[src/rtl/display_pkg.sv]
// Shared character codes, glyphs, mode encodings and the message ROM
// for the scrolling seven-segment message display.
package display_pkg;

  typedef enum logic [3:0] {
    CH_E,
    CH_A,
    CH_S,
    CH_Y,
    CH_H,
    CH_R,
    CH_D,
    CH_L,
    CH_DASH,
    CH_BLANK
  } char_t;

  // Active-low segment patterns, bit order {g,f,e,d,c,b,a}
  localparam logic [6:0] GLYPH_E     = 7'b0000110;
  localparam logic [6:0] GLYPH_A     = 7'b0001000;
  localparam logic [6:0] GLYPH_S     = 7'b0010010;
  localparam logic [6:0] GLYPH_Y     = 7'b0010001;
  localparam logic [6:0] GLYPH_H     = 7'b0001001;
  localparam logic [6:0] GLYPH_R     = 7'b0101111;
  localparam logic [6:0] GLYPH_D     = 7'b0100001;
  localparam logic [6:0] GLYPH_L     = 7'b1000111;
  localparam logic [6:0] GLYPH_DASH  = 7'b0111111;
  localparam logic [6:0] GLYPH_BLANK = 7'b1111111;

  localparam logic [1:0] MODE_STATIC = 2'd0;
  localparam logic [1:0] MODE_SCROLL = 2'd1;
  localparam logic [1:0] MODE_BLINK  = 2'd2;
  localparam logic [1:0] MODE_RSVD   = 2'd3;

  function automatic char_t msg_rom(input logic [1:0] sel, input logic [1:0] idx);
    char_t ch;
    ch = CH_BLANK;
    case (sel)
      2'd0: case (idx)
        2'd0: ch = CH_E;
        2'd1: ch = CH_A;
        2'd2: ch = CH_S;
        default: ch = CH_Y;
      endcase
      2'd1: case (idx)
        2'd0: ch = CH_H;
        2'd1: ch = CH_A;
        2'd2: ch = CH_R;
        default: ch = CH_D;
      endcase
      2'd2: case (idx)
        2'd0: ch = CH_H;
        2'd1: ch = CH_E;
        default: ch = CH_L;
      endcase
      default: ch = CH_DASH;
    endcase
    return ch;
  endfunction

endpackage

[src/rtl/seg7_char_decode.sv]
// Combinational character code to active-low seven-segment glyph.
module seg7_char_decode
  import display_pkg::*;
(
  input  char_t      ch,
  output logic [6:0] glyph
);

  always_comb begin
    glyph = GLYPH_BLANK;
    case (ch)
      CH_E:    glyph = GLYPH_E;
      CH_A:    glyph = GLYPH_A;
      CH_S:    glyph = GLYPH_S;
      CH_Y:    glyph = GLYPH_Y;
      CH_H:    glyph = GLYPH_H;
      CH_R:    glyph = GLYPH_R;
      CH_D:    glyph = GLYPH_D;
      CH_L:    glyph = GLYPH_L;
      CH_DASH: glyph = GLYPH_DASH;
      default: glyph = GLYPH_BLANK;
    endcase
  end

endmodule

[src/rtl/msg_scroll_display.sv]
// Multi-digit message display with static, right-to-left scroll and blink
// modes; all outputs registered one cycle behind the display state.
module msg_scroll_display
  import display_pkg::*;
#(
  parameter int NUM_DIGITS = 4,
  parameter int MSG_LEN    = 4,
  parameter int SCROLL_DIV = 15_000_000,
  parameter int BLINK_DIV  = 25_000_000
) (
  input  logic                    clk,
  input  logic                    reset,
  input  logic [1:0]              msg_sel,
  input  logic [1:0]              mode,
  input  logic                    load,
  output logic [7*NUM_DIGITS-1:0] hex_out,
  output logic                    wrap
);

  localparam int SEQ_LEN = MSG_LEN + NUM_DIGITS;
  localparam int PW      = $clog2(SEQ_LEN);
  localparam int SW      = $clog2(SCROLL_DIV);
  localparam int BW      = $clog2(BLINK_DIV);

  localparam logic [PW:0]   SEQ_LEN_W  = (PW+1)'(SEQ_LEN);
  localparam logic [PW:0]   MSG_LEN_W  = (PW+1)'(MSG_LEN);
  localparam logic [PW:0]   ROM_LEN_W  = (PW+1)'(4);
  localparam logic [PW-1:0] POS_LAST   = PW'(SEQ_LEN - 1);
  localparam logic [SW-1:0] SCNT_LAST  = SW'(SCROLL_DIV - 1);
  localparam logic [BW-1:0] BCNT_LAST  = BW'(BLINK_DIV - 1);

  logic [1:0]    msg_reg;
  logic [1:0]    mode_reg;
  logic [PW-1:0] pos_reg;
  logic          blink_on_reg;
  logic [SW-1:0] scnt_reg;
  logic [BW-1:0] bcnt_reg;

  logic                    scroll_tick;
  logic                    blink_tick;
  logic [7*NUM_DIGITS-1:0] glyph_bus;

  assign scroll_tick = (scnt_reg == SCNT_LAST);
  assign blink_tick  = (bcnt_reg == BCNT_LAST);

  // Digit gi sits at bit slice gi; its left-to-right position is k.
  for (genvar gi = 0; gi < NUM_DIGITS; gi++) begin : g_digit
    localparam logic [PW:0] K_W = (PW+1)'(NUM_DIGITS - 1 - gi);

    logic [PW:0] sum;
    logic [PW:0] idx;
    char_t       ch;
    logic [6:0]  glyph;

    always_comb begin
      sum = {1'b0, pos_reg} + K_W;
      // pos+k stays below 2L, so one conditional subtract is a full modulo
      idx = (mode_reg == MODE_SCROLL) ? ((sum >= SEQ_LEN_W) ? sum - SEQ_LEN_W : sum) : K_W;
      if (mode_reg == MODE_BLINK && !blink_on_reg) begin
        ch = CH_BLANK;
      end else if (idx < MSG_LEN_W && idx < ROM_LEN_W) begin
        ch = msg_rom(msg_reg, idx[1:0]);
      end else begin
        ch = CH_BLANK;
      end
    end

    seg7_char_decode u_decode (
      .ch    (ch),
      .glyph (glyph)
    );

    assign glyph_bus[gi*7 +: 7] = glyph;
  end

  always_ff @(posedge clk) begin
    if (reset) begin
      msg_reg      <= 2'd0;
      mode_reg     <= MODE_STATIC;
      pos_reg      <= '0;
      blink_on_reg <= 1'b1;
      scnt_reg     <= '0;
      bcnt_reg     <= '0;
      hex_out      <= '1;
      wrap         <= 1'b0;
    end else begin
      hex_out  <= glyph_bus;
      wrap     <= 1'b0;
      scnt_reg <= scroll_tick ? '0 : scnt_reg + SW'(1);
      bcnt_reg <= blink_tick ? '0 : bcnt_reg + BW'(1);
      if (load) begin
        msg_reg      <= msg_sel;
        mode_reg     <= mode;
        pos_reg      <= '0;
        blink_on_reg <= 1'b1;
        scnt_reg     <= '0;
        bcnt_reg     <= '0;
      end else begin
        if (scroll_tick && mode_reg == MODE_SCROLL) begin
          if (pos_reg == POS_LAST) begin
            pos_reg <= '0;
            wrap    <= 1'b1;
          end else begin
            pos_reg <= pos_reg + PW'(1);
          end
        end
        if (blink_tick) begin
          blink_on_reg <= ~blink_on_reg;
        end
      end
    end
  end

endmodule
[config.mk]
export PLATFORM = ihp-sg13g2
export DESIGN_NAME = msg_scroll_display
export DESIGN_NICKNAME = d
export VERILOG_FILES = /design/src/rtl/display_pkg.sv /design/src/rtl/seg7_char_decode.sv /design/src/rtl/msg_scroll_display.sv
export SDC_FILE = /design/constraint.sdc
export NUM_CORES = 1
export LEC_CHECK = 0
export BUFFER_PORTS_ARGS = -buffer_cell sg13g2_buf_4
export CAP_MARGIN = 10
export CORE_ASPECT_RATIO = 0.9
export CORE_MARGIN = 20
export CORE_UTILIZATION = 65
export DETAILED_ROUTE_END_ITERATION = 16
export HOLD_SLACK_MARGIN = 0.06
export PLACE_DENSITY = 0.86
export SYNTH_ARGS = -nofsm -noshare
export SYNTH_HDL_FRONTEND = slang
export SYNTH_HIERARCHICAL = 1
export SYNTH_SLANG_ARGS = --single-unit
[constraint.sdc]
create_clock -name clk -period 3.28 [get_ports clk]
set_clock_uncertainty 0.1 [all_clocks]
set_input_delay 0.164 -clock clk [delete_from_list [all_inputs] [get_ports clk]]
set_output_delay 0.164 -clock clk [all_outputs]
set_load 0.02 [all_outputs]
==> impl_metrics.toml, run 1 <==
[outcome]
status = "finished, violations left"
violations = "fanout limit"

[setup_path]
end_kind = "flip-flop"
crit_type = "reg2reg"
worstPathArrival_ps = 1970
startpoint_type = "flip-flop"
crit_buf_inv = 2
worst_path_max_delay_cell = "nor3_1"
required_ps = 3400
path_delay_family = "simple AND/OR/NAND/NOR gates"
critPathMaxFanout = 8
crit_path_frequent_cell = "buf_1"
worst_path_largest_cell_delay_ps = 350
path_cells = "buf_1 > buf_1 > nand2b_1 > and2_1 > nor3_1 > a21oi_1 > o21ai_1 > or2_1"

[synth]
syn_avg_cell_area_sq_um = 16.12
synthXorXnorAreaFrac = 0.05668
synthMuxAreaShare = 0.01012
synth_top_cell_by_area = "dfrbpq_1"
synth-compound-area-share = 0.1219
synth_comb_area_leader = "simple AND/OR/NAND/NOR gates"
ys_dominant_reg_cell = "dfrbpq_1"
yosys.area_share.simple = 0.2668
syn_area_sq_um = 8963
yosysUniqueCellTypes = 32
synth.top_cell.area_share = 0.4700
yosys_warnings = 7
synth_area_leaders = "dfrbpq_1 47%, o21ai_1 4.8%, a221oi_1 4.4%"
yosys_register_bits = 86
synth_seq_area_share = 0.4700
synth_top_cells_by_count = "86 x dfrbpq_1, 47 x o21ai_1, 39 x buf_1, 35 x nor3_1, 34 x or2_1"
yosysMostFrequentCell = "dfrbpq_1"
synthCells = 556

[clock_network]
cts-buffers-inserted = 17
cts.sink_count = 86
clk_path_buf_depth = 2
clk_latency_ps = 340
clk_pin_slew_ps = 40
cts_root_buf = "buf_4"
htreeDepth = 4
cts_setup_buffers = 0
cts_tree = "done"
post_cts_resize_count = 0
ctsHoldBuffers = 5

[grt]
grt_pass1_vias = 4092
grt_max_degree = 17
grt-ovfl-total = 0
antenna_found_initial = 0
grtUsageTotal = 0.08447
grt_pass1_wl_um = 24870

[routing]
dr.pass1.iters = 4
wl_metal2_um = 8348
route.detailed.drc = 0
dr_wl_metal3_um = 6084
vias = 4266
metal4_length_um = 898
first_iter_violations = 374
drt-vias-per-instance = 6.246
drt.antenna.violating_nets = 0
wire_per_inst_um = 22.45
drt_wl_total_um = 15330

[floorplanning]
dieArea_sq_um = 24800
tap_cells = 0
io_pins = 36
core_area_sq_um = 13060
std_cell_rows = 28
die_h_um = 151.4
initial_utilization = 0.6865
die_w_um = 163.8

[power]
p_sw_frac = 0.1610
p_clk_frac = 0.293
p_int_w = 0.001865
pwr-share-comb = 0.061
power.total_w = 0.002223
switching_power_w = 0.0003578
irDropWorstVdd_v = 0.003608
pwr-share-seq = 0.647
pwr_density_cell_nw_per_um2 = 215.3
power.leakage_nw = 229.2

[sta]
fanout_violations = 1
finalSetupViolCount = 0
worst_slew_pin_slew_ps = 430.1
finalHoldViolations = 0
finalSetupTns_ps = 0
finalWorstSetupSlack_ps = 1431
slew_viol_final = 0
period_share = 0.5636
clock.fmax_ghz = 0.5409
slew_headroom = 0.8285
min_period_ps = 1849
rsz0062_at_grt = "false"

[place]
portBuffers = 35
hpwl_um = 11260
place_area_sq_um = 9800
routabilityCongestion = 0.4531
dp_slack_ps = 1529

[finish]
area.growth.synth_to_final_pct = 15.22
fin_area_sq_um = 10330
nets = 682
finish.utilization = 0.7910
diodes = 0
drive_above_1_share = 0.07906
largest_reg_flops = 28

[hold_path]
hold_class = "in2reg"

[job]
max-cap-violations = 0
==> metal layers <==
metal / global-route usage / up-vias
Metal4: 0.001781 / 2
Metal3: 0.1199 / 190
Metal2: 0.2272 / 1890
Metal5: 0 / -
Metal1: - / 2184
==> worst min-delay path, stage by stage <==
cell	delay (ps)
buf_4	70
buf_1	130
nand2_1	60
a21oi_1	60
==> cell families after synthesis <==
| logic type | Yosys count |
|---|---|
| AND/OR/NAND/NOR | 246 |
| AO/OA/AOI/OAI | 101 |
| flip-flops | 86 |
| buffers and inverters | 82 |
| XOR/XNOR | 35 |
| multiplexers | 5 |
| other | 1 |
==> worst paths after layout <==
check	from	endpoint	slack [ps]	depth (start not counted)
worst max-delay path	msg_reg[0]	hex_out[20]	1430	8
worst min-delay path	load	mode_reg[1]	80	4
worst max register to register	msg_reg[0]	hex_out[20]	1430	8
worst min register to register	scnt_reg[22]	scnt_reg[22]	230	2
==> per-stage QoR <==
stage,cells,hold slack [ps]
floorplan,641,169.8
global placement,651,215.8
detailed placement,651,223.7
CTS,683,61.10
global route,683,63.07
finish,683,76.16
==> power by group through the flow <==
stage / registers, W / logic, W / clock network, W
6_report: 0.00144 / 0.000135 / 0.000650
5_1_grt: 0.00144 / 0.000148 / 0.000707
4_1_cts: 0.00144 / 0.000133 / 0.000660
3_5_place_dp: 0.00145 / 0.000128 / 0
3_3_place_gp: 0.00145 / 0.000124 / 0
2_1_floorplan: 0.00146 / 0.0000697 / 0
==> layout make-up <==
| type | count | area (sq um) |
|---|---|---|
| clock inverters | 10 | 54.43 |
| inverters | 23 | 125.2 |
| multi-input cells | 387 | 4082 |
| fillers | 541 | 2729 |
| flip-flops and latches | 86 | 4213 |
| repair buffers | 74 | 836.4 |
| clock buffers | 17 | 391.9 |
| tie cells | 86 | 624.2 |
==> layout by cell type (no fill, tap or decap), types with 25 or more instances in the layout <==
cell type  instances
buf_1             34
dfrbpq_1          86
nor3_1            35
nand2_1           29
nor2_1            25
or2_1             34
a221oi_1          27
buf_4             36
o21ai_1           47
inv_1             33
tiehi             86
No activity file was read; power rests on OpenSTA's default activity.
==> run 2, diff against run 1 <==
--- a/config.mk
+++ b/config.mk
@@ -9,10 +9,10 @@
 export CAP_MARGIN = 10
 export CORE_ASPECT_RATIO = 0.9
 export CORE_MARGIN = 20
-export CORE_UTILIZATION = 65
+export CORE_UTILIZATION = 55
 export DETAILED_ROUTE_END_ITERATION = 16
 export HOLD_SLACK_MARGIN = 0.06
-export PLACE_DENSITY = 0.86
+export PLACE_DENSITY = 0.78
 export SYNTH_ARGS = -nofsm -noshare
 export SYNTH_HDL_FRONTEND = slang
 export SYNTH_HIERARCHICAL = 1
==> constraint.sdc (replaced) <==
create_clock -name clk -period 1.6 [get_ports clk]
set_clock_uncertainty 0.1 [all_clocks]
set_input_delay 0.08 -clock clk [delete_from_list [all_inputs] [get_ports clk]]
set_output_delay 0.08 -clock clk [all_outputs]
set_load 0.02 [all_outputs]
==> impl_metrics.toml, run 2 (synthesis results as in run 1) <==
[power]
p_sw_frac = 0.1589
pwr-share-comb = 0.063
pwr_density_cell_nw_per_um2 = 425.8
power.leakage_nw = 374.7
pwr-share-seq = 0.647
p_int_w = 0.003834
irDropWorstVdd_v = 0.004294
p_clk_frac = 0.291
switching_power_w = 0.0007243
power.total_w = 0.004559

[sta]
period_share = 0.9743
slew_viol_final = 0
finalSetupTns_ps = 0
finalSetupViolCount = 0
min_period_ps = 1559
fanout_violations = 1
slew_headroom = 0.8803
clock.fmax_ghz = 0.6415
finalHoldViolations = 0
worst_slew_pin_slew_ps = 300.2
finalWorstSetupSlack_ps = 41.14
whs_ps = 189.4

[hold_path]
whs_path_depth = 3
min_from = "reset"
hold_class = "in2reg"
whs_endpoint = "mode_reg[1]"

[floorplanning]
die_w_um = 174.6
core_area_sq_um = 15750
tap_cells = 0
die_h_um = 161.1
initial_utilization = 0.5691
io_pins = 36
dieArea_sq_um = 28120
std_cell_rows = 31

[finish]
drive_above_1_share = 0.09570
largest_reg_flops = 28
area.growth.synth_to_final_pct = 19.43
final_cell_mix = "86 x dfrbpq_1, 86 x tiehi, 57 x buf_1"
nets = 720
diodes = 0

[clock_network]
cts-buffers-inserted = 17
clk_pin_slew_ps = 30
clk_latency_ps = 330
cts_root_buf = "buf_4"
cts.sink_count = 86
htreeDepth = 4
clk_path_buf_depth = 2
cts_tree = "done"

[setup_path]
crit_type = "reg2reg"
required_ps = 1720
r2r_cells = 8
end_kind = "flip-flop"
critPathMaxFanout = 7
timing.rr.end = "hex_out[24]"
worstPathArrival_ps = 1670
worst_path_max_delay_cell = "nor2b_1"
r2r-start = "mode_reg[0]"
startpoint_type = "flip-flop"
worst_path_largest_cell_delay_ps = 310
rrSetupSlack_ps = 40
crit_path_frequent_cell = "or2_1"
path_cells = "nor2b_1 > nand2_1 > nand3_1 > nor3_1 > buf_1 > or2_1 > a21o_1 > or2_1"

[grt]
antenna_found_initial = 0
grt_max_degree = 17
grtUsageTotal = 0.07282
grt-ovfl-total = 0
grt_pass1_wl_um = 24870
grt_pass1_vias = 4235

[routing]
route.detailed.drc = 0
dr.pass1.iters = 4
drt-vias-per-instance = 6.035
vias = 4351
drt_wl_total_um = 14910
wire_per_inst_um = 20.68
first_iter_violations = 300
drt.antenna.violating_nets = 0

[outcome]
status = "finished, violations left"
violations = "fanout limit"

[place]
portBuffers = 35
routabilityCongestion = 0.5027
hpwl_um = 11130
dp_slack_ps = 36.44

[job]
max-cap-violations = 0
## run 2: layer usage
layer	vias up	GRT usage	wire [um]	share of wire
Metal5	-	0.0007451	75	0.0050
Metal3	161	0.1059	6096	0.41
Metal4	7	0.001292	743	0.050
Metal1	2267	-	-	-
Metal2	1916	0.1945	7998	0.54
## run 2: power groups by stage
stage               combinational [W]  clock (W)  sequential [W]
finish                       0.000286    0.00132         0.00295
global route                 0.000314    0.00144         0.00295
global placement             0.000257          0         0.00298
CTS                          0.000279    0.00136         0.00295
detailed placement           0.000262          0         0.00298
floorplan                    0.000143          0         0.00300
## run 2: worst max-delay path: cells and delay by family, from the launching register on
family                 cells  cell delay [ps]
AND/OR/NAND/NOR            6              840
buffers and inverters      1              130
flip-flops                 1              240
AO/OA/AOI/OAI              1              130
## run 2: area by class of cell
type	count	area, sq um
Clock buffer	17	391.9
Clock inverter	10	54.43
Fill cell	753	5044
Inverter	23	125.2
Multi-Input combinational cell	387	4101
Sequential cell	86	4213
Tie cell	86	624.2
Timing Repair Buffer	112	1196
## run 2: repair_timing
item	4_1_cts	5_1_grt
hold buffers	10	0
endpoints found under the setup margin	0	23
setup buffers	0	9
resized for setup	0	8
hold endpoints to repair	13	0
## run 2: per-stage QoR
stage / area, sq um / cells / utilization
CTS: 10610 / 712 / 0.6737
floorplan: 9580 / 641 / -
global placement: 10000 / 675 / 0.6350
finish: 10710 / 721 / 0.6797
detailed placement: 10000 / 675 / 0.6350
global route: 10710 / 721 / 0.6797
## run 2: worst max-delay path by stage
stage | startpoint | endpoint | slack [ps]
after floorplan | msg_reg[0] | hex_out[22] | 110
after global placement | mode_reg[1] | hex_out[10] | 130
after detailed placement | blink_on_reg | hex_out[10] | 40
after CTS | blink_on_reg | hex_out[10] | 20
after global routing | mode_reg[0] | hex_out[24] | -30
final | mode_reg[0] | hex_out[24] | 40
==> run 3, diff against run 2 <==
--- a/config.mk
+++ b/config.mk
@@ -9,10 +9,10 @@
 export CAP_MARGIN = 10
 export CORE_ASPECT_RATIO = 0.9
 export CORE_MARGIN = 20
-export CORE_UTILIZATION = 55
+export CORE_UTILIZATION = 65
 export DETAILED_ROUTE_END_ITERATION = 16
 export HOLD_SLACK_MARGIN = 0.06
-export PLACE_DENSITY = 0.78
+export PLACE_DENSITY = 0.86
 export SYNTH_ARGS = -nofsm -noshare
 export SYNTH_HDL_FRONTEND = slang
 export SYNTH_HIERARCHICAL = 1
==> constraint.sdc (replaced) <==
create_clock -name clk -period 1.8 [get_ports clk]
set_clock_uncertainty 0.1 [all_clocks]
set_input_delay 0.09 -clock clk [delete_from_list [all_inputs] [get_ports clk]]
set_output_delay 0.09 -clock clk [all_outputs]
set_load 0.02 [all_outputs]
==> impl_metrics.toml, run 3 (synthesis results as in run 1) <==
[outcome]
status = "finished, violations left"
violations = "fanout limit"

[routing]
wl_metal2_um = 8885
first_iter_violations = 391
wire_per_inst_um = 22.97
route.detailed.drc = 0
dr.pass1.iters = 5
drt.antenna.violating_nets = 0
drt_wl_total_um = 16100
dr_wl_metal3_um = 6212
metal4_length_um = 947
drt-vias-per-instance = 6.207
vias = 4351

[power]
irDropWorstVdd_v = 0.006159
pwr_density_cell_nw_per_um2 = 384.1
power.leakage_nw = 221.2

[clock_network]
clk_path_buf_depth = 2
cts_setup_buffers = 0
cts_root_buf = "buf_4"
cts_tree = "done"
cts.sink_count = 86
htreeDepth = 4
clk_latency_ps = 340
cts-buffers-inserted = 17
clk_pin_slew_ps = 30

[place]
portBuffers = 35
place_area_sq_um = 9899
dp_slack_ps = 111.9
routabilityCongestion = 0.4531
hpwl_um = 11410

[floorplanning]
dieArea_sq_um = 24800
initial_utilization = 0.6865
core_area_sq_um = 13060
std_cell_rows = 28
die_w_um = 163.8
die_h_um = 151.4
tap_cells = 0
io_pins = 36

[sta]
worst_slew_pin_slew_ps = 418.5
finalSetupTns_ps = 0
clock.fmax_ghz = 0.5809
finalHoldViolations = 0
finalSetupViolCount = 0
min_period_ps = 1721
rsz0062_at_grt = "true"
slew_viol_final = 0
slew_headroom = 0.8331
finalWorstSetupSlack_ps = 78.58
period_share = 0.9563
fanout_violations = 1

[setup_path]
worstPathArrival_ps = 1840
r2r_cells = 8
crit_type = "reg2reg"
required_ps = 1920
end_kind = "flip-flop"
crit_buf_inv = 2
path_cells = "buf_1 > inv_1 > a21oi_1 > a221oi_1 > o21ai_1 > a21oi_1 > o21ai_1 > or2_1"
path_depth = 8
startpoint_type = "flip-flop"
critPathMaxFanout = 8
worst_path_largest_cell_delay_ps = 340
worst_path_max_delay_cell = "o21ai_1"
path_delay_family = "compound AO/OA/AOI/OAI gates"

[finish]
area.growth.synth_to_final_pct = 18.16
nets = 700
diodes = 0
nFillCells = 509
final_cell_mix = "86 x dfrbpq_1, 86 x tiehi, 47 x o21ai_1"
drive_above_1_share = 0.08559
largest_reg_flops = 28
fin_area_sq_um = 10590

[hold_path]
whs_path_depth = 2
hold_class = "reg2reg"

[grt]
grt_pass1_vias = 4197
grt_max_degree = 17
grt_pass1_wl_um = 26400
grt-ovfl-total = 0
antenna_found_initial = 0
grtUsageTotal = 0.09062

[job]
max-cap-violations = 0
[run 3: area by class of cell]
| class | instances | area (sq um) | share of cell area |
|---|---|---|---|
| Tie cell | 86 | 624.2 | 0.05893 |
| Sequential cell | 86 | 4213 | 0.3978 |
| Multi-Input combinational cell | 387 | 4099 | 0.3870 |
| Timing Repair Buffer | 92 | 1083 | 0.1023 |
| Inverter | 23 | 125.2 | 0.01182 |
| Clock buffer | 17 | 391.9 | 0.03701 |
| Clock inverter | 10 | 54.43 | 0.005140 |
[run 3: layer usage]
metal | vias up | global-route usage | share of wire
Metal2 | 1955 | 0.2470 | 0.55
Metal3 | 170 | 0.1240 | 0.39
Metal1 | 2221 | - | -
Metal5 | - | 0 | 0.0033
Metal4 | 5 | 0.004452 | 0.059
[run 3: what timing repair did]
| item | CTS | global route |
|---|---|---|
| hold endpoints to repair | 29 | 0 |
| setup endpoints to repair | 0 | 6 |
| hold buffers | 14 | 0 |
| gates resized for setup | 0 | 3 |
[run 3: final timing paths]
path | start | to | slack [ps]
setup reg to reg | pos_reg[1] | hex_out[27] | 80
hold / removal | bcnt_reg[21] | bcnt_reg[21] | 230
setup / recovery | pos_reg[1] | hex_out[27] | 80
hold reg to reg | bcnt_reg[21] | bcnt_reg[21] | 230
[run 3: worst register-to-register path: stages, from the launching register on]
cell and delay (ps):
dfrbpq_1 250, buf_1 180, inv_1 130, a21oi_1 90
a221oi_1 100, o21ai_1 340, a21oi_1 200, o21ai_1 130
or2_1 100
[run 3: per-stage QoR]
step | power (W) | hold slack (ps) | cells | utilization
after floorplan | 0.002792 | 95.76 | 641 | -
after global placement | 0.002871 | 174.9 | 660 | 0.7582
after detailed placement | 0.002878 | 168.4 | 660 | 0.7582
after CTS | 0.004083 | 227.2 | 701 | 0.8099
after global routing | 0.004194 | 221.2 | 701 | 0.8111
final | 0.004068 | 225.8 | 701 | 0.8111
[run 3: where the power goes]
| part | total [W] | internal [W] | switching [W] |
|---|---|---|---|
| registers | 0.00262 | 0.00260 | 0.0000188 |
| clock network | 0.00119 | 0.000687 | 0.000501 |
| logic | 0.000258 | 0.000118 | 0.000139 |
| total | 0.00407 | 0.00341 | 0.000659 |
